===== config.mk =====
export PLATFORM = asap7
export DESIGN_NAME = channel_in_partial_sum_acc
export DESIGN_NICKNAME = d
export VERILOG_FILES = /design/src/rtl/channel_in_partial_sum_acc.sv
export SDC_FILE = /design/constraint.sdc
export NUM_CORES = 1
export LEC_CHECK = 0
export ABC_AREA = 1
export BUFFER_PORTS_ARGS = -buffer_cell BUFx2_ASAP7_75t_R
export CORE_UTILIZATION = 55
export CORNER = TC
export CTS_CLUSTER_DIAMETER = 20
export DETAILED_ROUTE_END_ITERATION = 7
export GPL_TIMING_DRIVEN = 0
export MAX_ROUTING_LAYER = M5
export PLACE_DENSITY = 0.77
export SLEW_MARGIN = 20
export SYNTH_ARGS = -nofsm -noshare
export SYNTH_HDL_FRONTEND = slang
export SYNTH_SLANG_ARGS = --single-unit

===== constraint.sdc =====
# times in ps, capacitances in fF
create_clock -name clk -period 685 [get_ports clk]
set_clock_uncertainty 5 [all_clocks]
set_input_delay 102.75 -clock clk [delete_from_list [all_inputs] [get_ports clk]]
set_output_delay 102.75 -clock clk [all_outputs]
set_load 2 [all_outputs]

===== src/rtl/channel_in_partial_sum_acc.sv =====
// Channel-in partial-sum accumulator: sums N beats per lane, queues results in a 2-entry FIFO.
// Optional macro ACC_SATURATE_EN selects saturating lane adds (default: wrap).
`ifndef WIDTH_DATA_OUT
`define WIDTH_DATA_OUT 8
`endif
`ifndef PICTURE_NUM
`define PICTURE_NUM 4
`endif

module channel_in_partial_sum_acc #(
  parameter int ITER_W = 8
) (
  input  logic                                      clk,
  input  logic                                      rst,
  input  logic                                      start,
  input  logic [ITER_W-1:0]                         iter_num,
  input  logic [ITER_W-1:0]                         out_num,
  input  logic                                      data_in_valid,
  input  logic [`PICTURE_NUM*`WIDTH_DATA_OUT*2-1:0] data_in,
  output logic [`PICTURE_NUM*`WIDTH_DATA_OUT*2-1:0] data_out,
  output logic                                      data_out_valid,
  input  logic                                      data_out_ready,
  output logic                                      busy,
  output logic                                      done,
  output logic                                      drop_err
);

  localparam int L = `WIDTH_DATA_OUT * 2;
  localparam int P = `PICTURE_NUM;
  localparam int W = P * L;

  typedef enum logic [1:0] {
    IDLE,
    RUN,
    DRAIN
  } state_t;

  state_t            state;
  logic [ITER_W-1:0] n_lat;
  logic [ITER_W-1:0] m_lat;
  logic [ITER_W-1:0] beat_cnt;
  logic [ITER_W-1:0] out_cnt;
  logic [W-1:0]      acc;
  logic [W-1:0]      tail;
  logic              tail_valid;

  logic [ITER_W-1:0] n_eff;
  logic [ITER_W-1:0] m_eff;
  logic [ITER_W-1:0] bc;
  logic [ITER_W-1:0] oc;
  logic              beat;
  logic              last;
  logic              job_end;
  logic              push;
  logic              pop;
  logic              full;
  logic              drop;
  logic [W-1:0]      sum;

  // One lane add; the lane is isolated so no carry leaks to its neighbour.
  function automatic logic [L-1:0] lane_add(
    input logic [L-1:0] a,
    input logic [L-1:0] b
  );
`ifdef ACC_SATURATE_EN
    logic [L:0] s;
    s = {a[L-1], a} + {b[L-1], b};
    if (s[L] != s[L-1])
      lane_add = s[L] ? {1'b1, {(L-1){1'b0}}}
                      : {1'b0, {(L-1){1'b1}}};
    else
      lane_add = s[L-1:0];
`else
    lane_add = a + b;
`endif
  endfunction

  // Effective job parameters and counters; a start restarts them this cycle.
  always_comb begin
    n_eff = n_lat;
    m_eff = m_lat;
    bc    = beat_cnt;
    oc    = out_cnt;
    if (start) begin
      n_eff = (iter_num == '0) ? ITER_W'(1) : iter_num;
      m_eff = (out_num == '0) ? ITER_W'(1) : out_num;
      bc    = '0;
      oc    = '0;
    end
    beat    = data_in_valid & (start | (state == RUN));
    last    = beat & (bc == n_eff - ITER_W'(1));
    job_end = last &
              (({1'b0, oc} + (ITER_W+1)'(1)) == {1'b0, m_eff});
  end

  // Beat 0 loads the input, later beats add lane by lane.
  always_comb begin
    sum = data_in;
    if (bc != '0) begin
      for (int i = 0; i < P; i++)
        sum[i*L +: L] = lane_add(acc[i*L +: L], data_in[i*L +: L]);
    end
  end

  assign push = last;
  assign pop  = data_out_valid & data_out_ready;
  assign full = data_out_valid & tail_valid;
  assign drop = push & full & ~pop;

  // Job control FSM: counters, accumulator, busy/done/drop_err.
  always_ff @(posedge clk or posedge rst) begin
    if (rst) begin
      state    <= IDLE;
      busy     <= 1'b0;
      done     <= 1'b0;
      drop_err <= 1'b0;
      n_lat    <= '0;
      m_lat    <= '0;
      beat_cnt <= '0;
      out_cnt  <= '0;
      acc      <= '0;
    end else begin
      done <= 1'b0;
      if (start) begin
        n_lat <= n_eff;
        m_lat <= m_eff;
      end
      if (start || state == RUN) begin
        if (beat) begin
          acc      <= sum;
          beat_cnt <= last ? '0 : bc + ITER_W'(1);
        end else if (start) begin
          acc      <= '0;
          beat_cnt <= '0;
        end
        if (last)
          out_cnt <= oc + ITER_W'(1);
        else if (start)
          out_cnt <= '0;
        state <= job_end ? DRAIN : RUN;
        busy  <= 1'b1;
      end else if (state == DRAIN && !data_out_valid) begin
        state <= IDLE;
        busy  <= 1'b0;
        done  <= 1'b1;
      end
      if (start)
        drop_err <= drop;
      else if (drop)
        drop_err <= 1'b1;
    end
  end

  // Two-entry output FIFO; data_out is the registered head entry.
  always_ff @(posedge clk or posedge rst) begin
    if (rst) begin
      data_out       <= '0;
      data_out_valid <= 1'b0;
      tail           <= '0;
      tail_valid     <= 1'b0;
    end else if (!data_out_valid) begin
      if (push) begin
        data_out       <= sum;
        data_out_valid <= 1'b1;
      end
    end else if (!tail_valid) begin
      if (pop && push) begin
        data_out <= sum;
      end else if (pop) begin
        data_out_valid <= 1'b0;
      end else if (push) begin
        tail       <= sum;
        tail_valid <= 1'b1;
      end
    end else if (pop) begin
      data_out <= tail;
      if (push)
        tail <= sum;
      else
        tail_valid <= 1'b0;
    end
  end

endmodule

# After elaboration in Yosys (flattened, before gate mapping)
# Cells that the tools add are included.
totals:
  inputBits: 85
  mem_bits_rw: 0
  output_inout_bits: 68
  mem_bits_ro: 0
  latch_bits: 0
  register_bits: 231
  mem_count: 0
op_classes:
  magnitude_cmp: 0
  n_eq_ne: 9
  multipliers: 0
  n_bitwise: 9
  muxes: 40
  n_addsub: 8
  shift: 0
  div: 0
  reduce_logical: 14
op_table:
  columns: ["cell", "n"]
  rows:
  - ["64-bit two-way mux", 13]
  - ["8-bit two-way mux", 9]
  - ["16-bit adder", 4]
  - ["8-bit by 1-bit adder with 8-bit output (second input constant)", 2]
  - ["8-bit logical NOT", 2]
  - ["1-bit two-way mux", 15]
  - ["8-bit by 1-bit adder with 9-bit output (second input constant)", 1]
  - ["9-bit by 8-bit == test with 1-bit output", 1]
  - ["8-bit == test", 1]
  - ["2-bit nonzero test", 4]
  - ["8-bit nonzero test", 1]
  - ["8-bit by 1-bit subtractor with 8-bit output (second input constant)", 1]
  - ["1-bit AND", 7]
  - ["2-bit two-way mux", 3]
  - ["2-bit != test (second input constant)", 2]
  - ["4-bit AND reduction", 1]
  - ["3-bit by 1-bit != test with 1-bit output (second input constant)", 1]
  - ["3-bit by 2-bit != test with 1-bit output (second input constant)", 1]
  - ["3-bit AND reduction", 1]
  - ["2-bit by 1-bit == test with 1-bit output (second input constant)", 1]
  - ["2-bit == test (second input constant)", 1]
  - ["1-bit logical AND", 2]
  - ["2-bit by 1-bit != test with 1-bit output (second input constant)", 1]
  - ["2-bit AND reduction", 1]
  - ["4 further kinds", 4]

# Longest topological paths before layout
# Gate-level depths: netlist of the first run.
logic_depth:
  depth_word: 10
  ltp_mapped: 18

# Least setup slack after synthesis of the first run
# Ideal clock, no wire load.
synth_timing:
  path_type: "input port to flip-flop"
  from: "input port start"
  to: "register data_out[61]"
  arrival_ps: 420.3
  setup_slack_ps: 236.6
  setup_time_ps: 23.1
  t_required_ps: 656.9
  cell_stages: 15
  cell_sequence: "BUFx12f > INVx4 > AND2x2 > INVx1 > AOI21x1 > XOR2x1 > XOR2x2 > INVx1 > NAND2x1 > NOR3x1 > AOI21x1 > BUFx6f > BUFx3 > OAI21x1 > OAI21x1"
synth_between:
  elab_chain_len: 7
  word_cells_on_any_way: 17
  classes_between: "add/sub: 1; eq/ne: 2; mux: 7; bitwise: 3; reduce/logical: 4"
synth_lines:
  columns: ["item", "line_no", "source"]
  rows:
  - ["from (decl)", "15", "input logic start,"]
  - ["8-bit two-way mux", "84", "if (start) begin"]
  - ["8-bit by 1-bit subtractor with 8-bit output", "91", "last = beat & (bc == n_eff - ITER_W'(1));"]
  - ["8-bit == test", "91", null]
  - ["1-bit AND", "91", null]
  - ["1-bit logical AND", "167", "if (pop && push) begin"]
  - ["3-bit by 1-bit != test with 1-bit output (no source line)", null, null]
  - ["3-bit AND reduction (no source line)", null, null]
  - ["to (signal assigned)", "163", "data_out <= sum;"]
  - ["to (signal assigned)", "168", "data_out <= sum;"]
  - ["to (signal assigned)", "176", "data_out <= tail;"]
  - ["to (decl)", "20", "output logic [`PICTURE_NUM*`WIDTH_DATA_OUT*2-1:0] data_out,"]
# Parallel ways exist; a longest one is shown, timed or not. The select of a mux whose other input is x is not followed.
# A chain may end at the register's enable or synchronous reset.

# Final worst setup path of the first run
layout_timing:
  from: "register acc[17]"
  to: "register tail[28]"
layout_between:
  elab_chain_len: 6
  word_cells_on_any_way: 7
  classes_between: "add/sub: 1; mux: 6"
layout_lines:
  columns: ["item", "line_no", "source"]
  rows:
  - ["from (decl)", "43", "logic [W-1:0] acc;"]
  - ["from (signal assigned)", "130", "acc <= sum;"]
  - ["16-bit adder *", "74", "lane_add = a + b;"]
  - ["64-bit two-way mux *", "99", "if (bc != '0) begin"]
  - ["64-bit two-way mux *", "171, 177", null]
  - ["64-bit two-way mux", "169", "end else if (pop) begin"]
  - ["64-bit two-way mux", "167", null]
  - ["64-bit two-way mux *", "166", "end else if (!tail_valid) begin"]
  - ["to (signal assigned)", "172", "tail <= sum;"]
  - ["to (signal assigned)", "178", "tail <= sum;"]
  - ["to (decl)", "44", "logic [W-1:0] tail;"]
# Mark *: on every way between the ends. The rest lies on a longest branch, timed or not. The select of a mux whose other input is x is not followed.

==> results of run 1 <==
-- worst paths after layout --
| kind | start | endpoint | slack, ps |
|---|---|---|---|
| hold reg to reg | acc[41] | acc[41] | 54 |
| setup reg to reg | acc[17] | tail[28] | 242 |
| min in group asynchronous | rst | data_out[45] | 21 |
| hold / removal | start | n_lat[2] | 14 |
| max in group asynchronous | rst | n_lat[4] | 483 |
| setup / recovery | acc[17] | tail[28] | 242 |
-- cell usage after synthesis, drive strengths merged (5+ instances only) --
| cell type | count |
|---|---|
| AND2 | 62 |
| MAJ | 5 |
| AOI22 | 6 |
| INV | 332 |
| AOI21 | 62 |
| OA21 | 91 |
| OR2 | 8 |
| AO32 | 16 |
| OAI22 | 51 |
| NOR2 | 135 |
| BUF | 97 |
| DFFASRHQN | 231 |
| NAND3 | 7 |
| NOR3 | 6 |
| NAND2 | 274 |
| XOR2 | 69 |
| OR3 | 67 |
| OAI21 | 177 |
| XNOR2 | 32 |
| FA | 8 |
| AND3 | 58 |
| AO21 | 120 |
-- cell type report --
| class | count | area, um^2 |
|---|---|---|
| multi-input combinational | 1264 | 135 |
| buffer | 97 | 9.56 |
| tap | 156 | 4.55 |
| timing repair buffer | 156 | 12.8 |
| clock buffer | 50 | 7.42 |
| fill | 2403 | 163 |
| sequential | 231 | 87.6 |
| tie | 231 | 10.1 |
| inverter | 332 | 14.8 |
| clock inverter | 2 | 0.146 |
-- metrics by stage --
step	setup WS (ps)	instance area, um^2	hold slack, ps	utilization [%]	std cells
4_1_cts	245	282	1.69	63.3	2518
3_5_place_dp	166	274	53.6	61.6	2466
6_report	242	282	14.3	63.3	2519
5_1_grt	228	282	5.88	63.3	2519
3_3_place_gp	134	272	52.9	61.2	2462
2_1_floorplan	237	257	51.0	-	2155
-- kinds of logic after synthesis --
kind of cell / share of synthesized area (%)
and+or+nand+nor: 23.2
AOI/OAI and AO/OA: 23.9
buffers and inverters: 9.83
DFF: 35.5
xor gates and xnor gates: 6.58
adders and majority gates: 0.928
other: 0.0177
-- worst register-to-register path, stage by stage (launching register included) --
cell and delay [ps]:
DFFASRHQNx1_ASAP7_75t_R 71, INVx1_ASAP7_75t_R 29, NAND2x1_ASAP7_75t_R 14, NAND2x1_ASAP7_75t_R 15
AOI21x1_ASAP7_75t_R 18, INVx1_ASAP7_75t_R 23, FAx1_ASAP7_75t_R 28, NOR2x1_ASAP7_75t_R 20
OA21x2_ASAP7_75t_R 29, AND2x2_ASAP7_75t_R 28, NOR2x1_ASAP7_75t_R 18, OA21x2_ASAP7_75t_R 28
XOR2x2_ASAP7_75t_R 34, AOI21x1_ASAP7_75t_R 16, OR3x1_ASAP7_75t_R 36, NAND2x1_ASAP7_75t_R 12
-- where the power goes --
part	leakage, uW	internal, uW	switching [uW]
Combinational	0.155	316	438
Sequential	0.0380	451	47.0
Clock	0.00996	202	148
Total	0.203	969	633
-- registers in the layout, summed over array words and instances, names as in the netlist --
name,count
acc,64
m_lat,8
tail,64
done,1
drop_err,1
out_cnt,8
data_out_valid,1
beat_cnt,8
data_out,64
n_lat,8
tail_valid,1
state,2
busy,1
-- routing by layer --
metal  share of wire (%)  wire (um)
M6                     0          0
M2                    34       1960
M7                     0          0
M3                    50       2940
M5                   3.1        180
M4                    13        746
-- timing repair --
action | CTS | global route
hold buffers | 0 | 1
hold endpoints to repair | 0 | 2
setup endpoints to repair | 0 | 0
==> summary.log, run 1 <==
qor: status.run_status completed
qor: yosys.synth.yosys.seq_area_share 35.5%
qor: setup_path.category_of_the_worst_setup_path_launch_point register
qor: clocking.cts_resized 0
qor: grt.grt_use_m2 30.5%
qor: floorplan.floorplan_row_count 78
qor: sta.setup_viol 0
qor: floorplan.die_area 537 um^2
qor: setup_path.cp_top_family simple AND/OR/NAND/NOR gates
qor: setup_path.cp.depth 15
qor: clocking.cts-htree-levels 1
qor: setup_path.timing.critical_path.buf_inv 2
qor: routing.drt_pre_antenna_iters 4
qor: floorplan.floorplan.core_area 445 um^2
qor: grt.grt_start_max_net_pins 56
qor: clocking.cts-root-buf BUFx4_ASAP7_75t_R
qor: run.timing.max_cap.violations 0
qor: grt.grt_busiest_layer M2
qor: final_layout.layout_commonest_cell INVx1_ASAP7_75t_R
qor: min_path.hold_path_depth 2
qor: setup_path.worst_path_largest_cell_delay 71 ps
qor: sta.worst-slew-pin-transition 123 ps
qor: setup_path.most_frequent_cp_cell NAND2x1_ASAP7_75t_R
qor: setup_path.crit_arrival 521 ps
qor: final_layout.design.final.nets 2435
qor: sta.slew-limit-headroom 61.4%
qor: grt.first_global_vias 16837
qor: sta.timing.final.max_slew_violations 0
qor: routing.drt_drc_violations_left 0
qor: final_layout.mostFrequentLayoutCells INVx1_ASAP7_75t_R, NAND2x1_ASAP7_75t_R, DFFASRHQNx1_ASAP7_75t_R, TIEHIx1_ASAP7_75t_R, BUFx2_ASAP7_75t_R
qor: setup_path.slowest_cell_on_the_critical_path DFFASRHQNx1_ASAP7_75t_R
qor: clocking.clock_transition_at_the_registers_of_the_reported_paths 16 ps
qor: yosys.asyncSetResetFlopFracSynth 100%
qor: sta.finalHoldViolCount 0
qor: grt.grtUsagem4 2.94%
qor: power.total_power 1600 uW
qor: grt.tot_gr_track_use 17.1%
qor: setup_path.worstPathCellList INVx1 -> NAND2x1 -> NAND2x1 -> AOI21x1 -> INVx1 -> FAx1 -> NOR2x1 -> OA21x2 -> AND2x2 -> NOR2x1 -> OA21x2 -> XOR2x2 -> AOI21x1 -> OR3x1 -> NAND2x1
qor: yosys.post_synth_main_area_contributors DFFASRHQNx1_ASAP7_75t_R, NAND2x1_ASAP7_75t_R, OAI21x1_ASAP7_75t_R, INVx1_ASAP7_75t_R, NOR2x1_ASAP7_75t_R
qor: setup_path.endpoint_kind register
qor: grt.m3_usage 27.7%
qor: routing.drt_iter0_markers 336
qor: floorplan.design.portCount 153
qor: clocking.tritoncts.num_buffers 29
qor: clocking.cts_max_path_buffers 3
qor: routing.finalWirelength 5.82 mm
qor: power.cell_area_power_density 5690 nW/um^2
qor: floorplan.floorplan.die.width 23.2 um
qor: final_layout.num_antenna_cells 0
qor: yosys.synthDominantAreaCellType DFFASRHQNx1_ASAP7_75t_R
qor: sta.rsz0062_at_grt false
qor: placed_design.port_buffers 151
qor: routing.wl_per_cell 2.31 um
qor: yosys.post_synth_num_cell_types 41
qor: final_layout.share_of_post_route_cells_with_drive_strength_above_1 25.9%
qor: clocking.cts_setup_buffers 0
qor: setup_path.crit_path_max_fanout 3
qor: sta.fmaxAchievable 2.26 GHz
qor: placed_design.hpwlAfterDp 4.42 mm
qor: yosys.yosys_register_bits 231
qor: clocking.cts_num_sinks 231
qor: yosys.synth.yosys.warnings 1
qor: floorplan.floorplan.initialDensity 55.4%
qor: routing.routed_via_density 7.21
qor: placed_design.gpl.final_weighted_congestion 0.648
qor: routing.dr_vias 18165
qor: power.peakVddDrop 0.00261 V
qor: yosys.netlist_instances 1925
qor: setup_path.reg2regPathDepth 15
qor: yosys.syn_avg_cell_area 0.128 um^2
qor: grt.grt_overflow_total 0
qor: min_path.hp-class in2reg
qor: sta.layout_min_cycle_time 443 ps
qor: yosys.synth_flop_cell DFFASRHQNx1_ASAP7_75t_R
qor: yosys.synth_largest_type_area_fraction 35.5%
qor: grt.first_pass_grt_wire_length 8.98 mm
qor: setup_path.critical_path_class reg2reg
qor: clocking.worst_skew_pair.late_latency 105 ps
qor: sta.layout_worst_path_cycle_share 64.7%
qor: yosys.netlist_area_before_placement 247 um^2
qor: final_layout.layout-area-overhead-vs-synth 14.2%
qor: clocking.cts_tree built
qor: routing.final_antenna_net_count 0
qor: power.power.static_leakage 0.203 uW
qor: setup_path.worst_ep_required_time 763 ps
qor: floorplan.fp.dieH 23.2 um
qor: sta.fin_tns_setup 0 ps
Power figures use the tool's default switching activity.
==> run 2: changes to the inputs <==
--- a/config.mk
+++ b/config.mk
@@ -7,13 +7,13 @@
 export LEC_CHECK = 0
 export ABC_AREA = 1
 export BUFFER_PORTS_ARGS = -buffer_cell BUFx2_ASAP7_75t_R
-export CORE_UTILIZATION = 55
+export CORE_UTILIZATION = 60
 export CORNER = TC
 export CTS_CLUSTER_DIAMETER = 20
 export DETAILED_ROUTE_END_ITERATION = 7
 export GPL_TIMING_DRIVEN = 0
 export MAX_ROUTING_LAYER = M5
-export PLACE_DENSITY = 0.77
+export PLACE_DENSITY = 0.8
 export SLEW_MARGIN = 20
 export SYNTH_ARGS = -nofsm -noshare
 export SYNTH_HDL_FRONTEND = slang
==> constraint.sdc (replaced) <==
# times in ps, capacitances in fF
create_clock -name clk -period 430 [get_ports clk]
set_clock_uncertainty 5 [all_clocks]
set_input_delay 64.5 -clock clk [delete_from_list [all_inputs] [get_ports clk]]
set_output_delay 64.5 -clock clk [all_outputs]
set_load 2 [all_outputs]
==> summary.log, run 2 (same netlist as run 1, synthesis figures left out) <==
qor: final_layout.share_of_post_route_cells_with_drive_strength_above_1 27.6% [+1.7 points]
qor: power.cell_area_power_density 9060 nW/um^2 [+59%]
qor: setup_path.worst_ep_required_time 508 ps [-254 ps]
qor: sta.layout_worst_path_cycle_share 98.3% [+34 points]
qor: sta.timing.final.max_slew_violations 0 [unchanged]
qor: final_layout.largest_registers_ranked_by_flip_flop_count acc: 64 flops, data_out: 64 flops, tail: 64 flops
qor: grt.first_global_vias 16665 [-1.0%]
qor: grt.first_pass_grt_wire_length 8.92 mm [-0.59%]
qor: setup_path.crit_path_max_fanout 10 [+7]
qor: clocking.clock_transition_at_the_registers_of_the_reported_paths 16 ps [about the same]
qor: setup_path.reg2regPathDepth 9 [-6]
qor: setup_path.crit_arrival 501 ps [-20 ps]
qor: min_path.hp-class in2reg
qor: clocking.cts_tree built
qor: setup_path.startpoint beat_cnt[0]
qor: sta.slew-limit-headroom 42.0% [-19 points]
qor: grt.tot_gr_track_use 18.1% [+1.0 points]
qor: setup_path.reg_to_reg_start beat_cnt[0]
qor: routing.finalWirelength 5.86 mm [+0.67%]
qor: routing.drt_iter0_markers 409 [+22%]
qor: grt.grt_overflow_total 0 [unchanged]
qor: min_path.hold_path_depth 4 [+2]
qor: final_layout.layout-area-overhead-vs-synth 15.7%
qor: clocking.tritoncts.num_buffers 29 [unchanged]
qor: final_layout.final_core_utilization 70.7% [+7.4 points]
qor: placed_design.port_buffers 151 [unchanged]
qor: floorplan.floorplan.core_area 404 um^2 [-9.3%]
qor: grt.grt_start_max_net_pins 86 [+54%]
qor: final_layout.layoutNonFillerInstCount 2562 [+1.7%]
qor: clocking.cts-root-buf BUFx4_ASAP7_75t_R
qor: routing.dr_vias 18689 [+2.9%]
qor: status.run_status completed
qor: final_layout.mostFrequentLayoutCells INVx1_ASAP7_75t_R, BUFx2_ASAP7_75t_R, NAND2x1_ASAP7_75t_R, DFFASRHQNx1_ASAP7_75t_R, TIEHIx1_ASAP7_75t_R
qor: power.power.static_leakage 0.207 uW [+2.1%]
qor: min_path.hold_path.startpoint data_in[45]
qor: floorplan.design.portCount 153 [unchanged]
qor: power.peakVddDrop 0.00384 V [+47%]
qor: min_path.hold_path_end acc[45]
qor: routing.routed_via_density 7.29 [+1.2%]
qor: routing.drt_pre_antenna_iters 4 [unchanged]
qor: placed_design.gpl.final_weighted_congestion 0.666 [+2.9%]
qor: routing.wl_per_cell 2.29 um [-1.0%]
qor: sta.finalHoldViolCount 0 [unchanged]
qor: routing.final_antenna_net_count 0 [unchanged]
qor: floorplan.floorplan.die.width 22.3 um [-3.9%]
qor: final_layout.num_antenna_cells 0 [unchanged]
qor: sta.rsz0062_at_grt false
qor: placed_design.hpwlAfterDp 4.36 mm [-1.4%]
qor: placed_design.dp.cells 2456 [-0.41%]
qor: floorplan.fp.dieH 22.3 um [-3.9%]
qor: setup_path.r2r_slack 7 ps [-235 ps]
qor: floorplan.floorplan.initialDensity 61.1% [+5.7 points]
qor: run.timing.max_cap.violations 0 [unchanged]
qor: routing.drt_drc_violations_left 0 [unchanged]
qor: setup_path.category_of_the_worst_setup_path_launch_point register
qor: clocking.worst_skew_pair.late_latency 105 ps [about the same]
qor: sta.setup_viol 0 [unchanged]
qor: sta.fmaxAchievable 2.36 GHz [+4.8%]
qor: clocking.cts_max_path_buffers 3 [unchanged]
qor: floorplan.die_area 496 um^2 [-7.6%]
qor: setup_path.crit-reg2reg-capture tail[4]
qor: setup_path.critical_path_class reg2reg
qor: final_layout.layout_commonest_cell INVx1_ASAP7_75t_R
qor: floorplan.floorplan_row_count 74 [-5.1%]
qor: clocking.cts_num_sinks 231 [unchanged]
qor: sta.worst-slew-pin-transition 185 ps [+62.0 ps]
qor: clocking.cts-htree-levels 1 [unchanged]
qor: final_layout.design.final.nets 2486 [+2.1%]
qor: sta.layout_min_cycle_time 423 ps [-20.4 ps]
qor: setup_path.endpoint_kind register
==> run 2: cell type report <==
| type | instances | area, um^2 |
|---|---|---|
| clock buffer | 51 | 7.80 |
| inverter | 332 | 14.8 |
| clock inverter | 1 | 0.0729 |
| timing repair buffer | 207 | 16.0 |
| multi-input combinational | 1264 | 135 |
| sequential | 231 | 87.6 |
| tap | 148 | 4.32 |
| buffer | 97 | 9.86 |
| tie | 231 | 10.1 |
| fill | 2118 | 118 |
==> run 2: per-layer routing <==
metal  GRT usage (%)  vias up  wire [um]
M7                 -        -          0
M4              2.60      145        786
M2              33.2    10313       1950
M3              29.4     1405       2970
M6                 -        0          0
M5              2.48        0        149
M1                 -     6826          -
==> run 2: how the worst max path moves through the flow <==
stage	to
floorplan	data_out[61]
global placement	n_lat[7]
detailed placement	tail[9]
CTS	tail[28]
global route	tail[9]
finish	tail[4]
==> run 2: timing repair <==
| item | 4_1_cts | 5_1_grt |
|---|---|---|
| pin swaps | 0 | 2 |
| setup buffers | 1 | 9 |
| resized for setup | 1 | 13 |
| hold buffers | 34 | 10 |
| endpoints found under the hold margin | 94 | 14 |
| endpoints found under the setup margin | 3 | 124 |
==> run 2: per-stage QoR <==
stage | setup slack, ps | power, uW | setup TNS [ps] | hold slack [ps] | instance area [um^2]
3_3_place_gp | -91.4 | 1980 | -20116 | 53.1 | 272
6_report | 7.14 | 2580 | 0 | 3.57 | 285
3_5_place_dp | -54.7 | 2000 | -5296 | 52.6 | 273
5_1_grt | 0.768 | 2660 | 0 | 0.0161 | 285
4_1_cts | -0.295 | 2570 | -0.295 | 0.217 | 283
2_1_floorplan | 19.8 | 1770 | 0 | 51.0 | 257
==> run 2: power by group <==
group	switching [uW]	internal [uW]	leakage [uW]
Sequential	75.6	719	0.0380
Combinational	702	511	0.159
Clock	236	339	0.0105
==> run 2: critical path, stage by stage (launching register included) <==
cell and delay (ps):
DFFASRHQNx1_ASAP7_75t_R 67, NOR2x1_ASAP7_75t_R 30, AO21x1_ASAP7_75t_R 29, NOR3x1_ASAP7_75t_R 44
AND2x2_ASAP7_75t_R 43, BUFx3_ASAP7_75t_R 35, BUFx2_ASAP7_75t_R 50, AO21x1_ASAP7_75t_R 39
OR3x1_ASAP7_75t_R 38, NAND2x2_ASAP7_75t_R 13
==> run 3: changes to the inputs <==
--- a/config.mk
+++ b/config.mk
@@ -5,7 +5,6 @@
 export SDC_FILE = /design/constraint.sdc
 export NUM_CORES = 1
 export LEC_CHECK = 0
-export ABC_AREA = 1
 export BUFFER_PORTS_ARGS = -buffer_cell BUFx2_ASAP7_75t_R
 export CORE_UTILIZATION = 60
 export CORNER = TC
@@ -18,3 +17,4 @@
 export SYNTH_ARGS = -nofsm -noshare
 export SYNTH_HDL_FRONTEND = slang
 export SYNTH_SLANG_ARGS = --single-unit
+export TNS_END_PERCENT = 1
==> summary.log, run 3 <==
qor: floorplan.floorplan.core_area 361 um^2 [-10%]
qor: setup_path.crit_arrival 622 ps [+121 ps]
qor: sta.setup_viol 143 [+143]
qor: clocking.cts_num_sinks 231 [unchanged]
qor: sta.fin_tns_setup -5272 ps [-5272 ps]
qor: final_layout.layoutNonFillerInstCount 2213 [-14%]
qor: routing.final_antenna_net_count 0 [unchanged]
qor: sta.rsz0062_at_grt true
qor: yosys.synth_flop_cell DFFASRHQNx1_ASAP7_75t_R
qor: final_layout.mostFrequentLayoutCells BUFx2_ASAP7_75t_R, DFFASRHQNx1_ASAP7_75t_R, TIEHIx1_ASAP7_75t_R, INVx1_ASAP7_75t_R, AO21x1_ASAP7_75t_R
qor: placed_design.gpl.final_weighted_congestion 0.640 [-3.9%]
qor: yosys.netlist_area_before_placement 221 um^2 [-10%]
qor: setup_path.crit_path_max_fanout 3 [-7]
qor: final_layout.largest_registers_ranked_by_flip_flop_count acc: 64 flops, data_out: 64 flops, tail: 64 flops
qor: sta.finalHoldViolCount 0 [unchanged]
qor: setup_path.timing.critical_path.buf_inv 2 [unchanged]
qor: grt.grt_start_max_net_pins 83 [-3.5%]
qor: clocking.worst_skew_pair.late_latency 105 ps [about the same]
qor: routing.finalWirelength 5.10 mm [-13%]
qor: clocking.cts-root-buf BUFx4_ASAP7_75t_R
qor: routing.routed_via_density 7.46 [+2.2%]
qor: min_path.hp-class in2reg
qor: sta.layout_min_cycle_time 544 ps [+121 ps]
qor: status.run_status finished with violations
qor: final_layout.layout_commonest_cell BUFx2_ASAP7_75t_R
qor: final_layout.layout-area-overhead-vs-synth 18.0%
qor: sta.setup_ws -114 ps [-121 ps]
qor: placed_design.hpwlAfterDp 3.68 mm [-15%]
qor: floorplan.die_area 448 um^2 [-9.6%]
qor: power.power.static_leakage 0.198 uW [-4.2%]
qor: routing.drt_drc_violations_left 0 [unchanged]
qor: yosys.asyncSetResetFlopFracSynth 100% [unchanged]
qor: yosys.post_synth_main_area_contributors DFFASRHQNx1_ASAP7_75t_R, OA21x2_ASAP7_75t_R, XNOR2x2_ASAP7_75t_R, AO21x1_ASAP7_75t_R, NAND2x1_ASAP7_75t_R
qor: floorplan.design.portCount 153 [unchanged]
qor: sta.fmaxAchievable 1.84 GHz [-22%]
qor: floorplan.floorplan.die.width 21.2 um [-4.9%]
qor: floorplan.floorplan.initialDensity 61.1% [about the same]
qor: grt.grt_overflow_total 0 [unchanged]
qor: status.violations_in_the_final_reports negative setup slack
qor: setup_path.slowest_cell_on_the_critical_path DFFASRHQNx1_ASAP7_75t_R
qor: power.peakVddDrop 0.00351 V [-8.6%]
qor: final_layout.design.final.nets 2144 [-14%]
qor: setup_path.endpoint_kind register
qor: clocking.cts_max_path_buffers 3 [unchanged]
qor: yosys.syn_avg_cell_area 0.139 um^2 [+8.8%]
qor: setup_path.worst_path_largest_cell_delay 65 ps [-3 ps]
qor: sta.worst-slew-pin-transition 205 ps [+19.8 ps]
qor: power.cell_area_power_density 9840 nW/um^2 [+8.7%]
qor: setup_path.worstPathCellList INVx2 -> AO222x2 -> OA211x2 -> FAx1 -> INVx1 -> MAJx2 -> AO221x1 -> AO31x2 -> AO21x1 -> OA211x2 -> MAJx2 -> MAJx2 -> XNOR2x2 -> NAND2x1 -> XNOR2x2 -> OA21x2
qor: floorplan.floorplan_row_count 70 [-5.4%]
qor: sta.layout_worst_path_cycle_share 126% [+28 points]
qor: placed_design.port_buffers 148 [-2.0%]
qor: floorplan.fp.dieH 21.2 um [-4.9%]
qor: yosys.most_repeated_cell_in_the_gate_level_netlist_after_synthesis DFFASRHQNx1_ASAP7_75t_R
qor: placed_design.place_ws -142 ps [-87.7 ps]
qor: grt.first_global_vias 15321 [-8.1%]
qor: placed_design.dp.cells 2104 [-14%]
qor: routing.drt_iter0_markers 460 [+12%]
qor: setup_path.category_of_the_worst_setup_path_launch_point register
qor: clocking.clock_transition_at_the_registers_of_the_reported_paths 16 ps [about the same]
qor: yosys.synth.yosys.warnings 1 [unchanged]
qor: sta.slew-limit-headroom 35.9% [-6.2 points]
qor: grt.first_pass_grt_wire_length 8.00 mm [-10%]
qor: final_layout.filler_cell_count 1891 [-11%]
qor: setup_path.cp_top_family compound AO/OA/AOI/OAI gates
qor: yosys.post_synth_num_cell_types 45 [+9.8%]
qor: setup_path.critical_path_class reg2reg
qor: yosys.synthDominantAreaCellType DFFASRHQNx1_ASAP7_75t_R
qor: final_layout.combined_area_of_the_multi_input_logic_cells 116 um^2 [-14%]
qor: yosys.synth_largest_type_area_fraction 39.7% [+4.2 points]
qor: clocking.tritoncts.num_buffers 29 [unchanged]
qor: routing.dr_vias 16502 [-12%]
qor: yosys.yosys_register_bits 231 [unchanged]
qor: sta.timing.final.max_slew_violations 0 [unchanged]
qor: placed_design.instance_area_at_placement 247 um^2 [-9.5%]
qor: routing.wl_per_cell 2.30 um [+0.81%]
qor: final_layout.finish.instance_area 260 um^2 [-8.7%]
qor: setup_path.most_frequent_cp_cell MAJx2_ASAP7_75t_R
qor: final_layout.share_of_post_route_cells_with_drive_strength_above_1 42.1% [+15 points]
qor: routing.drt_pre_antenna_iters 4 [unchanged]
qor: final_layout.final-seq-area 87.6 um^2 [unchanged]
qor: clocking.cts-htree-levels 1 [unchanged]
qor: grt.tot_gr_track_use 17.8% [-0.33 points]
qor: yosys.synth.yosys.seq_area_share 39.7% [+4.2 points]
qor: clocking.cts_tree built
qor: run.timing.max_cap.violations 0 [unchanged]
qor: final_layout.num_antenna_cells 0 [unchanged]
qor: setup_path.worst_ep_required_time 508 ps [about the same]
qor: final_layout.final_core_utilization 72.1% [+1.4 points]
qor: yosys.netlist_instances 1583 [-18%]
qor: yosys.synthTopCellsByCount DFFASRHQNx1_ASAP7_75t_R, INVx1_ASAP7_75t_R, AO21x1_ASAP7_75t_R
## run 3: cell count changes after synthesis, sizes merged, moves of 39 or more
cell | before | now
OAI22 | 51 | 3
OA21 | 91 | 151
NAND2 | 274 | 167
OA211 | 0 | 71
XOR2 | 69 | 30
XNOR2 | 32 | 99
INV | 332 | 194
AO21 | 120 | 170
NOR2 | 135 | 34
AOI21 | 62 | 22
OAI21 | 177 | 30
## run 3: area by class of cell
type	instances	area share, %
clock inverters	2	0.0616
clock buffers	51	2.94
inverters	194	3.35
tie cells	231	3.88
repair buffers	209	6.41
well taps	140	1.57
flip-flops and latches	231	33.6
plain buffers	92	3.66
multi-input cells	1063	44.5
## run 3: final timing paths
path | start | to | slack (ps) | depth (start not counted)
worst max-delay path | acc[34] | acc[46] | -114 | 16
worst min-delay path | data_out_ready | tail_valid | 8 | 4
worst max register to register | acc[34] | acc[46] | -114 | 16
worst min register to register | n_lat[7] | n_lat[7] | 54 | 1
max in group asynchronous | rst | beat_cnt[2] | 275 | 6
min in group asynchronous | rst | acc[25] | 17 | 5
## run 3: worst min-delay path, stage by stage
cell and delay [ps]:
BUFx2_ASAP7_75t_R 13, BUFx2_ASAP7_75t_R 23, BUFx2_ASAP7_75t_R 23, OAI21x1_ASAP7_75t_R 9
## run 3: what timing repair did
item / 4_1_cts / 5_1_grt
hold endpoints to repair: 116 / 13
resized for setup: 44 / 5
setup buffers: 15 / 2
pin swaps: 28 / 16
setup endpoints to repair: 148 / 157
hold buffers: 40 / 1
## run 3: cell families after synthesis
family                   Yosys count  synth area share (%)
AO/OA/AOI/OAI                    508                  24.8
flip-flops                       231                  39.7
AND/OR/NAND/NOR                  379                  15.2
adder cells (fa/ha/maj)           47                  3.06
buffers and inverters            288                  7.82
other                              1                0.0198
XOR/XNOR                         129                  9.40
## run 3: per-stage QoR
| stage | total power (uW) | hold WS, ps |
|---|---|---|
| after global routing | 2640 | 3.96 |
| after floorplan | 1710 | 51.0 |
| after detailed placement | 1950 | 54.6 |
| after global placement | 1930 | 53.7 |
| final | 2560 | 8.10 |
| after CTS | 2560 | 1.32 |
## run 3: per-layer routing
metal | global-route usage, % | routed length, um
M2 | 31.7 | 1740
M3 | 29.3 | 2630
M6 | - | 0
M7 | - | 0
M4 | 2.49 | 576
M5 | 3.00 | 152
## run 3: where the power goes
group	internal, uW	switching, uW	total, uW	leakage (uW)
Combinational	583	582	1170	0.146
Clock	334	237	571	0.0104
Sequential	750	76.7	827	0.0421
Total	1670	896	2560	0.198
